This design was run with modified .lib files in place of the original ASAP7 PDK's. Gate delays, capacitances and power were changed (see the excerpt below), so these are not the results of the original ASAP7. The PDK's .lef, .gds and wire RC files are unchanged.

[config.mk]
export PLATFORM = asap7
export DESIGN_NAME = unified_mem_arbiter
export DESIGN_NICKNAME = d
export VERILOG_FILES = /design/src/rtl/unified_mem_arbiter.sv
export SDC_FILE = /design/constraint.sdc
export NUM_CORES = 1
export LEC_CHECK = 0
export ABC_AREA = 1
export BC_NLDM_LIB_FILES = /design/modified/asap7sc7p5t_AO_RVT_FF_nldm_211120.lib /design/modified/asap7sc7p5t_INVBUF_RVT_FF_nldm_220122.lib /design/modified/asap7sc7p5t_OA_RVT_FF_nldm_211120.lib /design/modified/asap7sc7p5t_SIMPLE_RVT_FF_nldm_211120.lib /design/modified/asap7sc7p5t_SEQ_RVT_FF_nldm_220123.lib
export BUFFER_PORTS_ARGS = -buffer_cell BUFx2_ASAP7_75t_R
export CAP_MARGIN = 20
export CORE_MARGIN = 2
export CORE_UTILIZATION = 57
export CORNER = BC
export CTS_BUF_LIST = BUFx4_ASAP7_75t_R
export CTS_CLUSTER_SIZE = 14
export DETAILED_ROUTE_END_ITERATION = 8
export PLACE_DENSITY = 0.9
export SLEW_MARGIN = 20
export SYNTH_ARGS = -nofsm -noshare
export SYNTH_HDL_FRONTEND = slang
export SYNTH_SLANG_ARGS = --single-unit
[constraint.sdc]
# times in ps, capacitances in fF
create_clock -name clk -period 240 [get_ports clk]
set_input_delay 48 -clock clk [delete_from_list [all_inputs] [get_ports clk]]
set_output_delay 48 -clock clk [all_outputs]
set_load 10 [all_outputs]
[src/rtl/unified_mem_arbiter.sv]
// Arbitrates one fixed-latency single-port memory between the fetch and data ports
// of the core, sequencing each access through IDLE/ISSUE/WAIT/RESP.
module unified_mem_arbiter #(
    parameter int ADDR_W     = 64,
    parameter int DATA_W     = 64,
    parameter int MEM_LAT    = 2,
    parameter int STARVE_MAX = 4
) (
    input  logic              clk,
    input  logic              reset,
    input  logic              if_req,
    input  logic [ADDR_W-1:0] if_addr,
    output logic [31:0]       if_rdata,
    output logic              if_done,
    input  logic              d_req,
    input  logic              d_we,
    input  logic [ADDR_W-1:0] d_addr,
    input  logic [DATA_W-1:0] d_wdata,
    output logic [DATA_W-1:0] d_rdata,
    output logic              d_done,
    output logic              mem_en,
    output logic              mem_we,
    output logic [ADDR_W-1:0] mem_addr,
    output logic [DATA_W-1:0] mem_wdata,
    input  logic [DATA_W-1:0] mem_rdata,
    output logic              stall
);

    localparam int SC_W = $clog2(STARVE_MAX + 1);

    typedef enum logic [1:0] {IDLE, ISSUE, WAIT, RESP} state_e;

    state_e            state_q, state_d;
    logic              owner_q, owner_d;      // 1 = data port owns the access
    logic              we_q, we_d;
    logic [ADDR_W-1:0] mem_addr_q, mem_addr_d;
    logic [DATA_W-1:0] mem_wdata_q, mem_wdata_d;
    logic [3:0]        lat_cnt_q, lat_cnt_d;
    logic [SC_W-1:0]   starve_cnt_q, starve_cnt_d;
    logic [31:0]       if_rdata_q, if_rdata_d;
    logic [DATA_W-1:0] d_rdata_q, d_rdata_d;
    logic              grant_data;

    always_comb begin
        state_d      = state_q;
        owner_d      = owner_q;
        we_d         = we_q;
        mem_addr_d   = mem_addr_q;
        mem_wdata_d  = mem_wdata_q;
        lat_cnt_d    = lat_cnt_q;
        starve_cnt_d = starve_cnt_q;
        if_rdata_d   = if_rdata_q;
        d_rdata_d    = d_rdata_q;
        grant_data   = 1'b0;

        case (state_q)
            IDLE: begin
                if (if_req || d_req) begin
                    grant_data  = d_req && !(if_req && starve_cnt_q == SC_W'(STARVE_MAX));
                    owner_d     = grant_data;
                    we_d        = grant_data && d_we;
                    mem_addr_d  = grant_data ? d_addr : if_addr;
                    mem_wdata_d = d_wdata;
                    // Only data grants that bypass a waiting fetch count toward starvation.
                    if (grant_data && if_req) begin
                        if (starve_cnt_q != SC_W'(STARVE_MAX)) begin
                            starve_cnt_d = starve_cnt_q + 1'b1;
                        end
                    end else begin
                        starve_cnt_d = '0;
                    end
                    state_d = ISSUE;
                end
            end
            ISSUE: begin
                lat_cnt_d = 4'd1;
                state_d   = WAIT;
            end
            WAIT: begin
                lat_cnt_d = lat_cnt_q + 4'd1;
                if (lat_cnt_q == 4'(MEM_LAT)) begin
                    if (!owner_q) begin
                        if_rdata_d = mem_addr_q[2] ? mem_rdata[63:32] : mem_rdata[31:0];
                    end else if (!we_q) begin
                        d_rdata_d = mem_rdata;
                    end
                    state_d = RESP;
                end
            end
            RESP: begin
                state_d = IDLE;
            end
            default: begin
                state_d = IDLE;
            end
        endcase
    end

    always_ff @(posedge clk) begin
        if (!reset) begin
            state_q      <= IDLE;
            owner_q      <= 1'b0;
            we_q         <= 1'b0;
            mem_addr_q   <= '0;
            mem_wdata_q  <= '0;
            lat_cnt_q    <= '0;
            starve_cnt_q <= '0;
            if_rdata_q   <= '0;
            d_rdata_q    <= '0;
        end else begin
            state_q      <= state_d;
            owner_q      <= owner_d;
            we_q         <= we_d;
            mem_addr_q   <= mem_addr_d;
            mem_wdata_q  <= mem_wdata_d;
            lat_cnt_q    <= lat_cnt_d;
            starve_cnt_q <= starve_cnt_d;
            if_rdata_q   <= if_rdata_d;
            d_rdata_q    <= d_rdata_d;
        end
    end

    assign mem_en    = (state_q == ISSUE);
    assign mem_we    = mem_en && we_q;
    assign mem_addr  = mem_addr_q;
    assign mem_wdata = mem_wdata_q;
    assign if_done   = (state_q == RESP) && !owner_q;
    assign d_done    = (state_q == RESP) && owner_q;
    assign if_rdata  = if_rdata_q;
    assign d_rdata   = d_rdata_q;
    assign stall     = (if_req && !if_done) || (d_req && !d_done);

endmodule

[asap7_excerpts/config.mk]
# Some lines of asap7/config.mk
# The design's config.mk overrides what is set with ?=.
export DONT_USE_CELLS          = *x1p*_ASAP7* *xp*_ASAP7*
export DONT_USE_CELLS          += SDF* ICG*
export PLACE_DENSITY ?= 0.60
export MIN_ROUTING_LAYER       ?= M2
export MIN_CLK_ROUTING_LAYER   ?= M4
export MAX_ROUTING_LAYER       ?= M7
[asap7_excerpts/tech.lef]
# Some lines of asap7/lef/asap7_tech_1x_201209.lef
LAYER M1
  TYPE ROUTING ;
  DIRECTION VERTICAL ;
  PITCH 0.036 ;
  WIDTH 0.018 ;
END M1
LAYER M2
  TYPE ROUTING ;
  DIRECTION HORIZONTAL ;
  WIDTH 0.018 ;
  PITCH 0.045 0.036 ;
END M2
LAYER M3
  TYPE ROUTING ;
  DIRECTION VERTICAL ;
  PITCH 0.036 ;
  WIDTH 0.018 ;
END M3
LAYER M4
  TYPE ROUTING ;
  DIRECTION HORIZONTAL ;
  PITCH 0.048 ;
  WIDTH 0.024 ;
END M4
LAYER M5
  TYPE ROUTING ;
  DIRECTION VERTICAL ;
  PITCH 0.048 ;
  WIDTH 0.024 ;
END M5
LAYER M6
  TYPE ROUTING ;
  DIRECTION HORIZONTAL ;
  PITCH 0.064 ;
  WIDTH 0.032 ;
END M6
LAYER M7
  TYPE ROUTING ;
  DIRECTION VERTICAL ;
  PITCH 0.064 ;
  WIDTH 0.032 ;
  TYPE ROUTING ;
  DIRECTION VERTICAL ;
END M7
# Some lines of asap7/lef/asap7sc7p5t_28_R_1x_220121a.lef
SITE asap7sc7p5t
  CLASS CORE ;
  SIZE 0.054 BY 0.270 ;
END asap7sc7p5t
[asap7_excerpts/setRC.tcl]
# Some lines of asap7/setRC.tcl
# Resistance in kohm and capacitance in fF, per um of wire. Final timing uses extracted values instead.
set_layer_rc -layer M2 -resistance 4.62311E-02 -capacitance 1.84542E-01
set_layer_rc -layer M3 -resistance 3.63251E-02 -capacitance 1.53955E-01
set_layer_rc -layer M4 -resistance 2.03083E-02 -capacitance 1.89434E-01
set_layer_rc -layer M5 -resistance 1.93005E-02 -capacitance 1.71593E-01
set_layer_rc -layer M6 -resistance 1.18619E-02 -capacitance 1.76146E-01
set_layer_rc -layer M7 -resistance 1.25311E-02 -capacitance 1.47030E-01
set_wire_rc -signal -resistance 3.23151E-02 -capacitance 1.73323E-01
set_wire_rc -clock -resistance 5.13971E-02 -capacitance 1.44549E-01
[asap7_excerpts/modified/cells.lib]
/* Modified .lib (not the original ASAP7 values) */
/* An excerpt, not the whole library; the values are the modified ones that the flow read. It holds,
   for a selection of cell families, the type with the most instances after synthesis of the first
   run. It also covers part of the worst setup path after synthesis of the first run. Some of that
   path's arcs have their delay table, with only the index points near the path's slews and loads.
   Where several tables fit an arc's edges, the slowest sets its delay; tables that set no delay on
   this path are left out. Further tables are examples, with their first few index points only. All
   files have the units and conditions of the first. Everything else is left out. */
/* /design/modified/asap7sc7p5t_AO_RVT_FF_nldm_211120.lib (modified) */
library (asap7sc7p5t_AO_RVT_FF_nldm_211120) {
  delay_model : table_lookup;
  capacitive_load_unit (1,ff);
  leakage_power_unit : "1pW";
  time_unit : "1ps";
  voltage_unit : "1V";
  nom_voltage : 0.77;
  lu_table_template (delay_template_7x7_x1) {
    variable_1 : input_net_transition;
    variable_2 : total_output_net_capacitance;
  }
  cell (AOI21x1_ASAP7_75t_R) {
    area : 0.11664;
    leakage_power () {
      value : 94.5273;
    }
    pin (Y) {
      direction : output;
      function : "(!A1 * !B) + (!A2 * !B)";
      timing () {
        related_pin : "A1";
        timing_sense : negative_unate;
        timing_type : combinational;
        cell_rise (delay_template_7x7_x1) {
          index_1 ("5, 10");
          index_2 ("0.36, 0.72, 1.44");
          values ( \
            "4.71483, 5.53345, 7.09321", \
            "5.4576, 6.36765, 7.95443" \
          );
        }
      }
    }
    pin (A1) {
      direction : input;
      capacitance : 1.21499;
    }
    pin (A2) {
      direction : input;
      capacitance : 1.06797;
    }
    pin (B) {
      direction : input;
      capacitance : 1.21679;
    }
  }
}
/* /design/modified/asap7sc7p5t_INVBUF_RVT_FF_nldm_220122.lib (modified) */
library (asap7sc7p5t_INVBUF_RVT_FF_nldm_211120) {
  lu_table_template (delay_template_7x7_x1) {
    variable_1 : input_net_transition;
    variable_2 : total_output_net_capacitance;
  }
  cell (BUFx2_ASAP7_75t_R) {
    area : 0.0729;
    leakage_power () {
      value : 116.551;
    }
    pin (Y) {
      direction : output;
      function : "A";
    }
    pin (A) {
      direction : input;
      capacitance : 0.582812;
    }
  }
  cell (BUFx6f_ASAP7_75t_R) {
    area : 0.1458;
    pin (Y) {
      direction : output;
      function : "A";
      timing () {
        related_pin : "A";
        timing_sense : positive_unate;
        timing_type : combinational;
        cell_fall (delay_template_7x7_x1) {
          index_1 ("10, 20");
          index_2 ("5.76, 11.52");
          values ( \
            "7.79173, 9.2274", \
            "9.40404, 10.8134" \
          );
        }
      }
    }
    pin (A) {
      direction : input;
      capacitance : 1.34649;
    }
  }
  cell (INVx1_ASAP7_75t_R) {
    area : 0.04374;
    leakage_power () {
      value : 40.7702;
    }
    pin (Y) {
      direction : output;
      function : "!A";
      timing () {
        related_pin : "A";
        timing_sense : negative_unate;
        timing_type : combinational;
        cell_rise (delay_template_7x7_x1) {
          index_1 ("5, 10");
          index_2 ("2.88, 5.76");
          values ( \
            "7.43825, 12.5792", \
            "8.55998, 13.7277" \
          );
        }
      }
    }
    pin (A) {
      direction : input;
      capacitance : 0.888831;
    }
  }
}
/* /design/modified/asap7sc7p5t_OA_RVT_FF_nldm_211120.lib (modified) */
library (asap7sc7p5t_OA_RVT_FF_nldm_211120) {
  lu_table_template (delay_template_7x7_x1) {
    variable_1 : input_net_transition;
    variable_2 : total_output_net_capacitance;
  }
  power_lut_template (power_template_7x7_x1) {
    variable_1 : input_transition_time;
    variable_2 : total_output_net_capacitance;
  }
  cell (OAI21x1_ASAP7_75t_R) {
    area : 0.11664;
    leakage_power () {
      value : 161.171;
    }
    pin (Y) {
      direction : output;
      function : "(!A1 * !A2) + (!B)";
      internal_power () {
        related_pin : "B";
        when : "(!A1 * A2)";
        rise_power (power_template_7x7_x1) {
          index_1 ("5, 10");
          index_2 ("0.72, 1.44");
          values ( \
            "0.416948, 0.42501", \
            "0.407289, 0.412154" \
          );
        }
      }
    }
    pin (A1) {
      direction : input;
      capacitance : 1.17725;
    }
    pin (A2) {
      direction : input;
      capacitance : 1.02497;
    }
    pin (B) {
      direction : input;
      capacitance : 1.30995;
    }
  }
  cell (OAI22x1_ASAP7_75t_R) {
    area : 0.1458;
    pin (Y) {
      direction : output;
      function : "(!A1 * !A2) + (!B1 * !B2)";
      timing () {
        related_pin : "A1";
        timing_sense : negative_unate;
        timing_type : combinational;
        when : "(!A2 * B1 * !B2)";
        cell_fall (delay_template_7x7_x1) {
          index_1 ("20, 40");
          index_2 ("5.76, 11.52");
          values ( \
            "18.7207, 28.4089", \
            "23.73, 33.777" \
          );
        }
      }
    }
    pin (A1) {
      direction : input;
      capacitance : 1.13776;
    }
    pin (A2) {
      direction : input;
      capacitance : 1.26843;
    }
    pin (B1) {
      direction : input;
      capacitance : 1.04917;
    }
    pin (B2) {
      direction : input;
      capacitance : 1.1868;
    }
  }
}
/* /design/modified/asap7sc7p5t_SIMPLE_RVT_FF_nldm_211120.lib (modified) */
library (asap7sc7p5t_SIMPLE_RVT_FF_nldm_250407) {
  lu_table_template (delay_template_7x7) {
    variable_1 : input_net_transition;
    variable_2 : total_output_net_capacitance;
  }
  power_lut_template (power_template_7x7) {
    variable_1 : input_transition_time;
    variable_2 : total_output_net_capacitance;
  }
  cell (AND2x2_ASAP7_75t_R) {
    area : 0.08748;
    cell_leakage_power : 154.448;
    leakage_power () {
      value : 154.448;
    }
    pin (Y) {
      direction : output;
      function : "(A * B)";
    }
    pin (A) {
      direction : input;
      capacitance : 0.520285;
    }
    pin (B) {
      direction : input;
      capacitance : 0.53085;
    }
  }
  cell (AND3x1_ASAP7_75t_R) {
    area : 0.08748;
    pin (Y) {
      direction : output;
      function : "(A * B * C)";
      timing () {
        related_pin : "B";
        timing_sense : positive_unate;
        timing_type : combinational;
        cell_rise (delay_template_7x7) {
          index_1 ("5, 10, 20, 40");
          index_2 ("5.76, 11.52");
          values ( \
            "17.1854, 25.4189", \
            "17.6963, 25.9326", \
            "18.7121, 26.961", \
            "20.3566, 28.6324" \
          );
        }
      }
    }
    pin (A) {
      direction : input;
      capacitance : 0.601056;
    }
    pin (B) {
      direction : input;
      capacitance : 0.563451;
    }
    pin (C) {
      direction : input;
      capacitance : 0.593784;
    }
  }
  cell (NAND2x1_ASAP7_75t_R) {
    area : 0.08748;
    cell_leakage_power : 129.981;
    leakage_power () {
      value : 129.981;
    }
    pin (Y) {
      direction : output;
      function : "(!A) + (!B)";
      timing () {
        related_pin : "A";
        timing_sense : negative_unate;
        timing_type : combinational;
        cell_rise (delay_template_7x7) {
          index_1 ("5, 10, 20");
          index_2 ("0.72, 1.44");
          values ( \
            "5.27336, 6.6349", \
            "6.38791, 7.75758", \
            "8.36012, 9.98981" \
          );
        }
      }
    }
    pin (A) {
      direction : input;
      capacitance : 1.11135;
    }
    pin (B) {
      direction : input;
      capacitance : 1.11297;
    }
  }
  cell (NOR2x1_ASAP7_75t_R) {
    area : 0.08748;
    cell_leakage_power : 51.3776;
    leakage_power () {
      value : 51.3776;
    }
    pin (Y) {
      direction : output;
      function : "(!A * !B)";
      timing () {
        related_pin : "A";
        timing_sense : negative_unate;
        timing_type : combinational;
        cell_rise (delay_template_7x7) {
          index_1 ("5, 10, 20");
          index_2 ("0.72, 1.44");
          values ( \
            "4.1873, 5.35312", \
            "4.93943, 6.14246", \
            "5.90842, 7.34275" \
          );
        }
      }
      internal_power () {
        related_pin : "B";
        rise_power (power_template_7x7) {
          index_1 ("5, 10");
          index_2 ("0.72, 1.44, 2.88");
          values ( \
            "0.512844, 0.524696, 0.534228", \
            "0.499667, 0.509495, 0.522448" \
          );
        }
      }
    }
    pin (A) {
      direction : input;
      capacitance : 1.12212;
    }
    pin (B) {
      direction : input;
      capacitance : 1.13732;
    }
  }
  cell (OR4x1_ASAP7_75t_R) {
    area : 0.10206;
    cell_leakage_power : 84.6797;
    leakage_power () {
      value : 84.6797;
    }
    pin (Y) {
      direction : output;
      function : "(A) + (B) + (C) + (D)";
      timing () {
        related_pin : "A";
        timing_sense : positive_unate;
        timing_type : combinational;
        cell_rise (delay_template_7x7) {
          index_1 ("5, 10");
          index_2 ("0.72, 1.44, 2.88");
          values ( \
            "5.6387, 6.80294, 8.98638", \
            "6.44437, 7.61001, 9.79983" \
          );
        }
      }
    }
    pin (A) {
      direction : input;
      capacitance : 0.794885;
    }
    pin (B) {
      direction : input;
      capacitance : 0.74251;
    }
    pin (C) {
      direction : input;
      capacitance : 0.740924;
    }
    pin (D) {
      direction : input;
      capacitance : 0.762836;
    }
  }
  cell (XOR2x2_ASAP7_75t_R) {
    area : 0.16038;
    cell_leakage_power : 247.62;
    leakage_power () {
      value : 247.62;
    }
    pin (Y) {
      direction : output;
      function : "(A * !B) + (!A * B)";
      timing () {
        related_pin : "A";
        timing_sense : non_unate;
        timing_type : combinational;
        cell_rise (delay_template_7x7) {
          index_1 ("5, 10, 20");
          index_2 ("1.44, 2.88, 5.76");
          values ( \
            "15.9602, 17.7464, 20.7871", \
            "16.974, 18.7631, 21.8032", \
            "18.7372, 20.5278, 23.5698" \
          );
        }
      }
    }
    pin (A) {
      direction : input;
      capacitance : 1.05558;
    }
    pin (B) {
      direction : input;
      capacitance : 1.14664;
    }
  }
}
/* /design/modified/asap7sc7p5t_SEQ_RVT_FF_nldm_220123.lib (modified) */
library (asap7sc7p5t_SEQ_RVT_FF_nldm_220123) {
  lu_table_template (delay_template_7x7) {
    variable_1 : input_net_transition;
    variable_2 : total_output_net_capacitance;
  }
  power_lut_template (passive_power_template_7x1) {
    variable_1 : input_transition_time;
  }
  cell (DFFHQNx1_ASAP7_75t_R) {
    area : 0.2916;
    leakage_power () {
      value : 269.749;
    }
    pin (QN) {
      direction : output;
      function : "IQN";
      timing () {
        related_pin : "CLK";
        timing_sense : non_unate;
        timing_type : rising_edge;
        cell_fall (delay_template_7x7) {
          index_1 ("5, 10");
          index_2 ("0.72, 1.44, 2.88");
          values ( \
            "30.6099, 33.9995, 39.4872", \
            "32.0587, 35.4512, 40.9402" \
          );
        }
      }
    }
    pin (CLK) {
      direction : input;
      capacitance : 0.574211;
      internal_power () {
        when : "(!D * !QN)";
        fall_power (passive_power_template_7x1) {
          index_1 ("5, 10, 20");
          values ( \
            "0.59125, 0.586477, 0.58223" \
          );
        }
      }
    }
    pin (D) {
      direction : input;
      capacitance : 0.683485;
    }
    ff (IQN,IQNN) {
      clocked_on : "CLK";
      next_state : "!D";
    }
  }
}
(results with the modified .lib)
# --- Word-level counts from Yosys, hierarchy flattened ---
# Cells that the tools add are included.
totals:
  reg_bits: 235
  input_bits: 261
  output_inout_bits: 229
op_classes:
  add_sub_neg: 2
  n_eq_ne: 9
  mux: 8
  n_bitwise: 2
  reduce_logical: 22
op_table:
  columns: ["op", "n"]
  rows:
  - ["64-bit two-way mux", 1]
  - ["32-bit two-way mux", 1]
  - ["1-bit logical AND", 9]
  - ["2-bit one-hot mux with 4 select lines", 1]
  - ["4-bit one-hot mux with 2 select lines", 1]
  - ["3-bit two-way mux", 2]
  - ["3-bit AND reduction", 2]
  - ["4-bit by 1-bit adder with 4-bit output (second input constant)", 1]
  - ["2-bit == test (second input constant)", 2]
  - ["4-bit by 2-bit == test with 1-bit output (second input constant)", 1]
  - ["1-bit zero test", 4]
  - ["2-bit two-way mux", 2]
  - ["2-bit != test (second input constant)", 2]
  - ["2-bit AND reduction", 2]
  - ["4-bit AND reduction", 1]
  - ["3-bit by 1-bit adder with 3-bit output (second input constant)", 1]
  - ["3-bit == test (second input constant)", 1]
  - ["3-bit != test (second input constant)", 1]
  - ["2-bit by 1-bit == test with 1-bit output (second input constant)", 1]
  - ["2-bit zero test", 1]
  - ["1-bit logical OR", 2]
  - ["2-bit by 1-bit != test with 1-bit output (second input constant)", 1]
  - ["1-bit inverter", 2]
  - ["2-bit nonzero test", 1]

# --- Depth between registers and ports, before layout ---
# Gate-level depths: netlist of the first run.
depth:
  depth_word: 7
  depth_mapped: 8

# --- Worst setup path after synthesis of the first run ---
# OpenSTA, ideal clock, no wires.
synth_path:
  path_type: "register to output"
  start: "register state_q[1]"
  end: "output port stall"
  arrival_time_ps: 106.8
  t_required_ps: 192.0
  setup_slack_ps: 85.2
  path_stages_with_launch: 5
  n_path_buf: 1
  cell_sequence: "DFFHQNx1 BUFx6f INVx1 AND3x1 OAI22x1"
synth_via:
  elab_chain_cells: 5
  word_cells_on_any_way: 8
  cone_classes: "eq/ne: 1; reduce/logical: 7"
synth_rtl:
  columns: ["item", "line", "source"]
  rows:
  - ["from (decl)", "33", "state_e state_q, state_d;"]
  - ["from (signal assigned)", "111", "state_q <= state_d;"]
  - ["2-bit == test", "128", "assign d_done = (state_q == RESP) && owner_q;"]
  - ["1-bit logical AND", "128", null]
  - ["net d_done", "20", "output logic d_done,"]
  - ["1-bit zero test", "131", "assign stall = (if_req && !if_done) || (d_req && !d_done);"]
  - ["1-bit logical AND", "131", null]
  - ["1-bit logical OR", "131", null]
  - ["to (decl)", "26", "output logic stall"]
# The timed path passes the listed nets, and every way through them passes these cells.

# --- Worst setup path in the final report of the first run ---
layout_path:
  start: "register state_q[1]"
  end: "output port stall"
layout_via:
  elab_chain_cells: 5
  word_cells_on_any_way: 8
  cone_classes: "eq/ne: 1; reduce/logical: 7"
layout_rtl:
  columns: ["item", "line"]
  rows:
  - ["2-bit == test *", "127, 128"]
  - ["1-bit logical AND, on equally long branches", "127, 128"]
  - ["1-bit zero test", "131"]
  - ["1-bit logical AND", "131"]
  - ["1-bit logical OR *", "131"]
# Mark *: on every way between the ends. The rest lies on a longest branch, timed or not.

# --- The excerpt's cells in the synthesized netlist of the first run ---
synth_cell_usage:
  columns: ["lib_cell", "n", "area_um2"]
  rows:
  - ["INVx1", 365, 15.965]
  - ["NOR2x1", 240, 20.995]
  - ["DFFHQNx1", 235, 68.526]
  - ["OAI21x1", 161, 18.779]
  - ["NAND2x1", 138, 12.072]
  - ["AOI21x1", 132, 15.396]
  - ["AND2x2", 66, 5.774]
  - ["BUFx2", 45, 3.280]
  - ["AND3x1", 40, 3.499]
  - ["BUFx6f", 18, 2.624]
  - ["XOR2x2", 2, 0.321]
  - ["OAI22x1", 1, 0.146]
  - ["OR4x1", 1, 0.102]
  - ["types not in the excerpt (11)", 113, 10.716]
  - ["all cells", 1557, 178.197]

# --- Cell delays on the worst setup path before layout of the first run ---
# OpenSTA, ideal clock, no wires.
synth_path_start:
  path_type: "register to output"
  launch_clk_at_ps: 0.0
synth_path_arcs:
  columns: ["lib_cell", "pins", "edge_in_out", "input_slew_ps", "load_cap_fF", "cell_delay_ps", "out_arrival_ps"]
  rows:
  - ["DFFHQNx1", "CLK->QN", "rise->fall", 0.0, 1.34, 32.1, 32.1]
  - ["BUFx6f", "A->Y", "fall->fall", 15.9, 6.39, 8.9, 41.0]
  - ["INVx1", "A->Y", "fall->rise", 4.7, 4.01, 9.4, 50.4]
  - ["AND3x1", "B->Y", "rise->rise", 17.2, 11.12, 26.1, 76.5]
  - ["OAI22x1", "A1->Y", "rise->fall", 37.1, 10.00, 30.4, 106.9]
synth_path_end:
  arrival_time_ps: 106.9
  t_required_ps: 192.0
  setup_slack_ps: 85.1

(results with the modified .lib)
==> results of run 1 <==
## kinds of logic after synthesis
family	count (synthesis)	synth area share
buffers and inverters	466	0.144
DFF	235	0.385
xor gates and xnor gates	2	0.00180
AOI/OAI and AO/OA	363	0.227
and+or+nand+nor	491	0.242
## worst min-delay path by stage
stage,start,slack [ps],end,depth (start not counted)
2_1_floorplan,mem_wdata[10]$_SDFFE_PN0P_,33,mem_wdata[10]$_SDFFE_PN0P_,1
3_3_place_gp,mem_wdata[1]$_SDFFE_PN0P_,33,mem_wdata[1]$_SDFFE_PN0P_,1
3_5_place_dp,mem_wdata[10]$_SDFFE_PN0P_,34,mem_wdata[10]$_SDFFE_PN0P_,1
4_1_cts,d_addr[63],18,mem_addr[63]$_SDFFE_PN0P_,3
5_1_grt,d_addr[39],17,mem_addr[39]$_SDFFE_PN0P_,3
6_report,d_wdata[18],19,mem_wdata[18]$_SDFFE_PN0P_,3
## power groups by stage
stage	logic [µW]	clock network (µW)	registers [µW]
global route	1360	1240	1460
finish	1320	1180	1450
global placement	1300	0	1470
detailed placement	1320	0	1480
floorplan	1060	0	1460
CTS	1320	1190	1450
## through the flow
step / instances / util / total power [µW] / worst slack [ps]
2_1_floorplan: 1557 / - / 2530 / 85.1
6_report: 2175 / 0.716 / 3950 / 50.2
3_3_place_gp: 2105 / 0.694 / 2770 / 77.2
4_1_cts: 2175 / 0.716 / 3960 / 49.2
3_5_place_dp: 2105 / 0.694 / 2790 / 75.0
5_1_grt: 2175 / 0.716 / 4060 / 44.8
## critical path, stage by stage, from the launching register on
cell,delay [ps]
DFFHQNx1,51
INVx1,19
AND3x1,14
OAI22x1,8
BUFx2,13
## layer usage
metal	global-route usage	wire (µm)	vias to the layer above	share of wire
M3	0.209	1960	979	0.43
M7	0	0	-	0
M6	0	0	0	0
M5	0.0654	461	6	0.10
M1	-	-	5571	-
M4	0.0899	800	365	0.17
M2	0.206	1360	6713	0.30
## cell usage after synthesis
cell type,number
BUFx3,25
AND2x2,66
AOI21x1,132
NOR2x1,240
OAI21x1,161
BUFx6f,18
AOI211x1,1
AND4x1,3
AO21x1,68
NAND2x1,138
NOR2x2,1
INVx1,365
AND3x1,40
OR4x1,1
INVx3,1
INVx2,2
DFFHQNx1,235
BUFx2,45
NAND2x2,1
BUFx4f,8
XOR2x2,2
NOR3x1,1
OAI22x1,1
BUFx12f,2
## sequential cells by signal, summed over array words and instances (netlist names)
signal        flops
d_rdata          64
owner_q           1
mem_addr         64
lat_cnt_q         4
state_q           2
mem_wdata        64
starve_cnt_q      3
if_rdata         32
we_q              1
## cell type report
cell class	count	area, µm²	share of cell area
clock buffers	61	6.23	0.0286
clock inverters	9	0.394	0.00181
repair buffers	518	38.8	0.178
flip-flops and latches	235	68.5	0.315
inverters	368	16.2	0.0742
well taps	128	3.73	0.0171
multi-input cells	856	84.0	0.386
==> flow_metrics.py, run 1 <==
metrics = {
    "worst_setup_path": {
        "reg2reg_to": "d_rdata[60]$_SDFFE_PN0P_",
        "start_kind": "flip-flop",
        "r2r-start": "state_q[0]$_SDFFE_PN0P_",
        "crit_path_end_kind": "output port",
        "arrival_ps": 142,
        "required_ps": 192,
        "critPathMaxFanout": 6,
        "worstRegToRegCells": 6,
        "r2r_setup_slack_ps": 69,
        "critPathLaunch": "state_q[1]$_SDFFE_PN0P_",
        "crit_end": "stall",
        "critical_path_class": "flip-flop to output port",
    },
    "clock_network": {
        "cts_root_buffer": "BUFx4",
        "clk_pin_slew_ps": 7,
        "cts_made_buffers": 42,
        "cts_sinks": 235,
        "postCtsSetupRepairBufs": 0,
        "htreeDepth": 2,
        "ctsResizeCount": 0,
        "insertion_delay_ps": 34,
        "cts_hold_buf": 0,
        "cts_tree": "done",
        "clock_path_buffers": 3,
    },
    "power_and_ir_drop": {
        "p_switching_uw": 1580,
        "ir_drop_mv": 5.53,
        "p_sw_frac": 0.401,
        "p_per_area_nw_per_um2": 18100,
        "total_leakage_power_uw": 0.197,
        "internal_power_uw": 2370,
        "seqPwrFrac": 0.368,
        "combPwrFrac": 0.333,
        "clkPwrFrac": 0.299,
    },
    "sta": {
        "timing.fmax_mhz": 5270,
        "fin_crit_sh": 0.791,
        "finalSetupViolCount": 0,
        "setup-tns-final_ps": 0,
        "tightest_slew_ps": 121,
        "relSlewSlack": 0.623,
        "finalHoldViolations": 0,
        "fin_skew_ps": 2.73,
        "layout_min_cycle_time_ps": 190,
        "rsz0062_at_grt": "no",
        "whs_ps": 18.9,
        "drv_slew": 0,
    },
    "routing": {
        "route.detailed.drc": 0,
        "first_iter_violations": 207,
        "first_pass_iters": 4,
        "routed_wl_um": 4580,
        "via_per_inst": 6.27,
        "final_antenna_net_count": 0,
        "vias": 13600,
        "post_drt_wl_per_cell_um": 2.11,
    },
    "floorplan": {
        "core_area_um2": 304,
        "fp.dieH_um": 21.7,
        "rows": 64,
        "dieArea_um2": 470,
        "ios": 490,
        "initial_utilization": 0.586,
        "dieWidth_um": 21.7,
    },
    "final_layout": {
        "fill_cells": 1470,
        "layout_common_cells": "BUFx2 (488), INVx1 (374), NOR2x1 (240)",
        "syn_to_final_growth_pct": 22.2,
        "antenna_cells": 0,
        "final_common_cell": "BUFx2",
        "final_area_um2": 218,
        "drive_gt1_frac": 0.319,
        "nNetsFinal": 2282,
    },
    "run_status": {
        "outcome": "finished clean",
    },
    "synthesis": {
        "ys_top_cells_by_area": "DFFHQNx1 (38%), NOR2x1 (12%), OAI21x1 (11%)",
        "yosys.area.top_type": "DFFHQNx1",
        "syn_area_per_cell_um2": 0.114,
        "ys_ff_latch": 235,
        "yosysWarningCount": 1,
        "yosysTopAreaCellShare": 0.385,
        "synthCells": 1557,
        "synth_nets": 1818,
        "ys_seq_area_frac": 0.385,
        "synth_cell_type_count": 24,
        "syn_area_um2": 178,
    },
    "grt": {
        "grt_pass1_vias": 12900,
        "grt_max_degree": 63,
        "grt_pass1_wl_um": 6980,
        "grt_usage": 0.115,
        "overflow": 0,
    },
    "place": {
        "dpl-instance-area_um2": 211,
        "place.gp.congestion": 0.594,
        "port_buffers": 489,
        "dpl.hpwl_um": 3720,
    },
    "job": {
        "maxCapViolations": 0,
    },
    "hold_path": {
        "worstHoldPathType": "input pin to flip-flop",
    },
}
No activity file was read; power rests on OpenSTA's default activity.
==> inputs of run 2 (changes only) <==
- CORE_UTILIZATION: 57 -> 53
- PLACE_DENSITY: 0.9 -> 0.85
- clock period: 240 -> 200 ps (I/O delays scaled with it)
(results with the modified .lib)
==> run 2 against run 1 <==
Against the previous run:
- count of clock-buffer cells in the layout up 9
- die area is 6.1% higher
- global-route usage down 0.65 points
- power up 22%
- critical path depth stayed put
- clock skew rose by 0.38 ps
- register-to-register slack lost 33 ps
- largest power group unchanged
==> flow_metrics.py, run 2 (same netlist as run 1, synthesis figures left out) <==
metrics = {
    "run_status": {
        "outcome": "finished clean",
    },
    "floorplan": {
        "dieArea_um2": 499,
        "ios": 490,
        "fp.dieH_um": 22.3,
        "dieWidth_um": 22.3,
        "rows": 67,
        "core_area_um2": 330,
        "initial_utilization": 0.540,
    },
    "power_and_ir_drop": {
        "internal_power_uw": 2940,
        "p_sw_frac": 0.392,
        "ir_drop_mv": 6.66,
        "power_uw": 4830,
        "combPwrFrac": 0.325,
        "seqPwrFrac": 0.361,
        "clkPwrFrac": 0.314,
        "p_per_area_nw_per_um2": 22100,
        "total_leakage_power_uw": 0.199,
        "p_switching_uw": 1900,
    },
    "sta": {
        "timing.fmax_mhz": 5450,
        "fin_crit_sh": 0.918,
        "fin_ws_ps": 16.5,
        "setup-tns-final_ps": 0,
        "relSlewSlack": 0.570,
        "fin_skew_ps": 3.11,
        "drv_slew": 0,
        "tightest_slew_ps": 138,
        "finalSetupViolCount": 0,
        "whs_ps": 11.0,
        "rsz0062_at_grt": "no",
        "finalHoldViolations": 0,
        "layout_min_cycle_time_ps": 184,
    },
    "routing": {
        "first_pass_iters": 4,
        "routed_wl_um": 4590,
        "post_drt_wl_per_cell_um": 2.10,
        "via_per_inst": 6.22,
        "route.detailed.drc": 0,
        "first_iter_violations": 274,
        "final_antenna_net_count": 0,
        "vias": 13600,
    },
    "place": {
        "place_ws_ps": 46.9,
        "dpl-instance-area_um2": 212,
        "place.gp.congestion": 0.594,
        "dpl.hpwl_um": 3740,
        "port_buffers": 489,
    },
    "grt": {
        "grt_max_degree": 71,
        "grt_usage": 0.108,
        "grt_pass1_wl_um": 6980,
        "grt_pass1_vias": 13000,
        "overflow": 0,
    },
    "clock_network": {
        "clock_path_buffers": 3,
        "clk_pin_slew_ps": 7,
        "postCtsSetupRepairBufs": 0,
        "htreeDepth": 2,
        "cts_made_buffers": 43,
        "insertion_delay_ps": 35,
        "ctsResizeCount": 0,
        "cts_tree": "done",
        "cts_sinks": 235,
        "cts_hold_buf": 0,
        "cts_root_buffer": "BUFx4",
    },
    "final_layout": {
        "syn_to_final_growth_pct": 22.9,
        "area.sequential_um2": 68.5,
        "final_area_um2": 219,
        "final_common_cell": "BUFx2",
        "layout_common_cells": "BUFx2 (488), INVx1 (368), NOR2x1 (240)",
        "fill_cells": 1681,
        "antenna_cells": 0,
        "multi_input_area_um2": 84.0,
        "drive_gt1_frac": 0.324,
        "nNetsFinal": 2286,
    },
    "worst_setup_path": {
        "slowest_stage": "DFFHQNx1",
        "start_kind": "flip-flop",
        "arrival_ps": 144,
        "critPathMaxFanout": 6,
        "critical_path_class": "flip-flop to output port",
        "crit_path_end_kind": "output port",
        "path_buf_inv": 2,
        "cp_top_family": "flip-flops",
        "crit_chain": "INVx1 > AND3x1 > OAI22x1 > BUFx2",
        "r2r_setup_slack_ps": 36,
        "required_ps": 160,
        "cpPeakStageDelay_ps": 51,
    },
    "job": {
        "maxCapViolations": 0,
    },
    "hold_path": {
        "worstHoldPathType": "input pin to flip-flop",
    },
}
==> run 2: worst paths after layout <==
| kind | start | to | cells past startpoint |
|---|---|---|---|
| max reg2reg | state_q[0]$_SDFFE_PN0P_ | mem_wdata[5]$_SDFFE_PN0P_ | 6 |
| max | state_q[1]$_SDFFE_PN0P_ | stall | 4 |
| min reg2reg | mem_wdata[10]$_SDFFE_PN0P_ | mem_wdata[10]$_SDFFE_PN0P_ | 1 |
| min | d_wdata[44] | mem_wdata[44]$_SDFFE_PN0P_ | 3 |
==> run 2: metrics by stage <==
| stage | std cells | utilization |
|---|---|---|
| final | 2187 | 0.663 |
| after global routing | 2187 | 0.663 |
| after CTS | 2187 | 0.663 |
| after detailed placement | 2114 | 0.641 |
| after global placement | 2114 | 0.641 |
| after floorplan | 1557 | - |
==> run 2: layout make-up <==
| cell class | count | share of cell area |
|---|---|---|
| Clock buffer | 70 | 0.0326 |
| Clock inverter | 3 | 0.000599 |
| Inverter | 368 | 0.0738 |
| Multi-Input combinational cell | 856 | 0.383 |
| Sequential cell | 235 | 0.313 |
| Tap cell | 134 | 0.0178 |
| Timing Repair Buffer | 521 | 0.179 |
==> run 2: worst min-delay path, cell delays in order <==
cell     delay (ps)
BUFx2             6
OAI21x1           6
AOI21x1           4
==> run 2: per-layer routing <==
layer  vias up  global-route usage  share of wire  routed length (µm)
M5           8              0.0655           0.10                 479
M4         354              0.0874           0.17                 792
M6           0            0.000854        0.00087                   4
M1        5581                   -              -                   -
M2        6749               0.196           0.31                1420
M7           -                   0              0                   0
M3         917               0.191           0.41                1890
==> run 2: power groups by stage <==
stage          Clock [µW]  Combinational (µW)  Sequential (µW)
3_5_place_dp            0                1580             1770
3_3_place_gp            0                1560             1770
5_1_grt              1600                1630             1750
2_1_floorplan           0                1280             1750
4_1_cts              1530                1580             1740
6_report             1520                1570             1740
==> inputs of run 3 (changes only) <==
- BUFFER_PORTS_ARGS: -buffer_cell BUFx2_ASAP7_75t_R -> default
- CORE_UTILIZATION: 53 -> 65
- DONT_BUFFER_PORTS: default -> 1
- MAX_ROUTING_LAYER: default -> M5
(results with the modified .lib)
==> run 3 against run 2 <==
Against the previous run:
- the flow now finishes with violations (max-slew violations, negative setup slack)
- via count down 15%
- worst setup slack worse by 21 ps
- critical endpoint is now d_rdata[40]$_SDFFE_PN0P_
- final area down 16%
==> flow_metrics.py, run 3 (same netlist as run 1, synthesis figures left out) <==
metrics = {
    "floorplan": {
        "dieArea_um2": 423,
        "rows": 60,
        "dieWidth_um": 20.6,
        "fp.dieH_um": 20.6,
        "core_area_um2": 267,
        "ios": 490,
        "initial_utilization": 0.668,
    },
    "sta": {
        "fin_skew_ps": 2.56,
        "tightest_slew_ps": 378,
        "fin_crit_sh": 1.02,
        "fin_ws_ps": -4.24,
        "finalSetupViolCount": 21,
        "whs_ps": 4.45,
        "finalHoldViolations": 0,
        "relSlewSlack": -0.183,
        "rsz0062_at_grt": "no",
        "drv_slew": 61,
        "timing.fmax_mhz": 4900,
        "layout_min_cycle_time_ps": 204,
    },
    "grt": {
        "grt_pass1_wl_um": 5990,
        "grt_usage": 0.144,
        "grt_pass1_vias": 10800,
        "overflow": 0,
        "grt_max_degree": 128,
    },
    "power_and_ir_drop": {
        "power_uw": 4450,
        "ir_drop_mv": 18.3,
        "total_leakage_power_uw": 0.167,
        "p_per_area_nw_per_um2": 24300,
    },
    "final_layout": {
        "nNetsFinal": 1795,
        "layout_common_cells": "INVx1 (372), NOR2x1 (240), DFFHQNx1 (235)",
        "final_area_um2": 183,
        "fill_cells": 1339,
        "syn_to_final_growth_pct": 2.72,
        "antenna_cells": 0,
        "layout.cells.non_filler": 1680,
        "final_common_cell": "INVx1",
        "drive_gt1_frac": 0.108,
    },
    "routing": {
        "wl_m3_um": 1590,
        "post_drt_wl_per_cell_um": 2.42,
        "first_iter_violations": 241,
        "route.detailed.drc": 0,
        "m2Wirelength_um": 1270,
        "route.m4.wl_um": 686,
        "routed_wl_um": 4060,
        "highest_layer": "M5",
        "via_per_inst": 6.88,
        "vias": 11600,
        "first_pass_iters": 4,
        "final_antenna_net_count": 0,
    },
    "clock_network": {
        "clock_path_buffers": 3,
        "cts_sinks": 235,
        "postCtsSetupRepairBufs": 0,
        "cts_hold_buf": 0,
        "cts_root_buffer": "BUFx4",
        "cts_tree": "done",
        "cts_made_buffers": 42,
        "clk_pin_slew_ps": 8,
        "ctsResizeCount": 0,
        "htreeDepth": 2,
        "insertion_delay_ps": 34,
    },
    "hold_path": {
        "worstHoldPathType": "input pin to flip-flop",
        "holdPathStages": 2,
        "whs_endpoint": "mem_wdata[11]$_SDFFE_PN0P_",
        "hp-start": "d_wdata[11]",
    },
    "worst_setup_path": {
        "critical_path_class": "input pin to flip-flop",
        "required_ps": 223,
        "arrival_ps": 227,
        "r2r_setup_slack_ps": 33,
        "crit_path_end_kind": "flip-flop",
        "slowest_stage": "OAI21x1",
        "cp_top_family": "compound AO/OA/AOI/OAI gates",
        "crit_chain": "BUFx24 > OAI21x1 > NOR2x1",
        "worstRegToRegCells": 7,
        "cpPeakStageDelay_ps": 26,
        "r2r-start": "state_q[0]$_SDFFE_PN0P_",
        "critPathMaxFanout": 127,
        "reg2reg_to": "mem_addr[15]$_SDFFE_PN0P_",
        "path_buf_inv": 1,
        "start_kind": "input pin",
    },
    "place": {
        "dpl.hpwl_um": 3300,
        "port_buffers": 0,
        "place_inst": 1610,
        "dpl-instance-area_um2": 176,
        "place.gp.congestion": 0.661,
    },
    "run_status": {
        "violations": "max-slew violations, negative setup slack",
        "outcome": "complete, but fails checks",
    },
    "job": {
        "maxCapViolations": 0,
    },
}
==> run 3: cell count changes in the layout (fill, tap and decap cells not counted), sizes merged <==
| cell | before | now |
|---|---|---|
| INV | 371 | 376 |
| BUF | 591 | 93 |
==> run 3: area by class of cell <==
class / count / area [µm²] / share of cell area
multi-input cells: 856 / 84.0 / 0.459
repair buffers: 31 / 4.17 / 0.0228
clock inverters: 8 / 0.365 / 0.00199
clock buffers: 62 / 6.33 / 0.0346
flip-flops and latches: 235 / 68.5 / 0.374
inverters: 368 / 16.2 / 0.0883
well taps: 120 / 3.50 / 0.0191
==> run 3: metal layers <==
metal,up-vias,global-route usage
M1,4597,-
M2,5689,0.210
M3,927,0.186
M4,341,0.0827
M5,0,0.0762
M6,0,-
M7,-,-
==> run 3: worst max-delay path by stage <==
stage | startpoint | to | slack [ps] | cells after the start
after detailed placement | state_q[0]$_SDFFE_PN0P_ | mem_addr[15]$_SDFFE_PN0P_ | 46 | 7
final | reset | d_rdata[40]$_SDFFE_PN0P_ | -4 | 3
after CTS | state_q[0]$_SDFFE_PN0P_ | stall | 9 | 4
after global routing | state_q[0]$_SDFFE_PN0P_ | stall | 6 | 4
after floorplan | state_q[1]$_SDFFE_PN0P_ | stall | 53 | 4
after global placement | state_q[0]$_SDFFE_PN0P_ | stall | 48 | 4
==> run 3: power by group <==
part / leakage (µW) / internal [µW] / switching (µW)
registers: 0.0683 / 1630 / 111
logic: 0.0918 / 289 / 1000
clock network: 0.00651 / 746 / 672
==> run 3: metrics by stage <==
step                utilization  setup slack (ps)  TNS [ps]
finish                    0.686             -4.24     -60.0
global route              0.686              6.16         0
floorplan                     -              53.1         0
detailed placement        0.661              46.2         0
CTS                       0.686              9.40         0
global placement          0.661              48.4         0
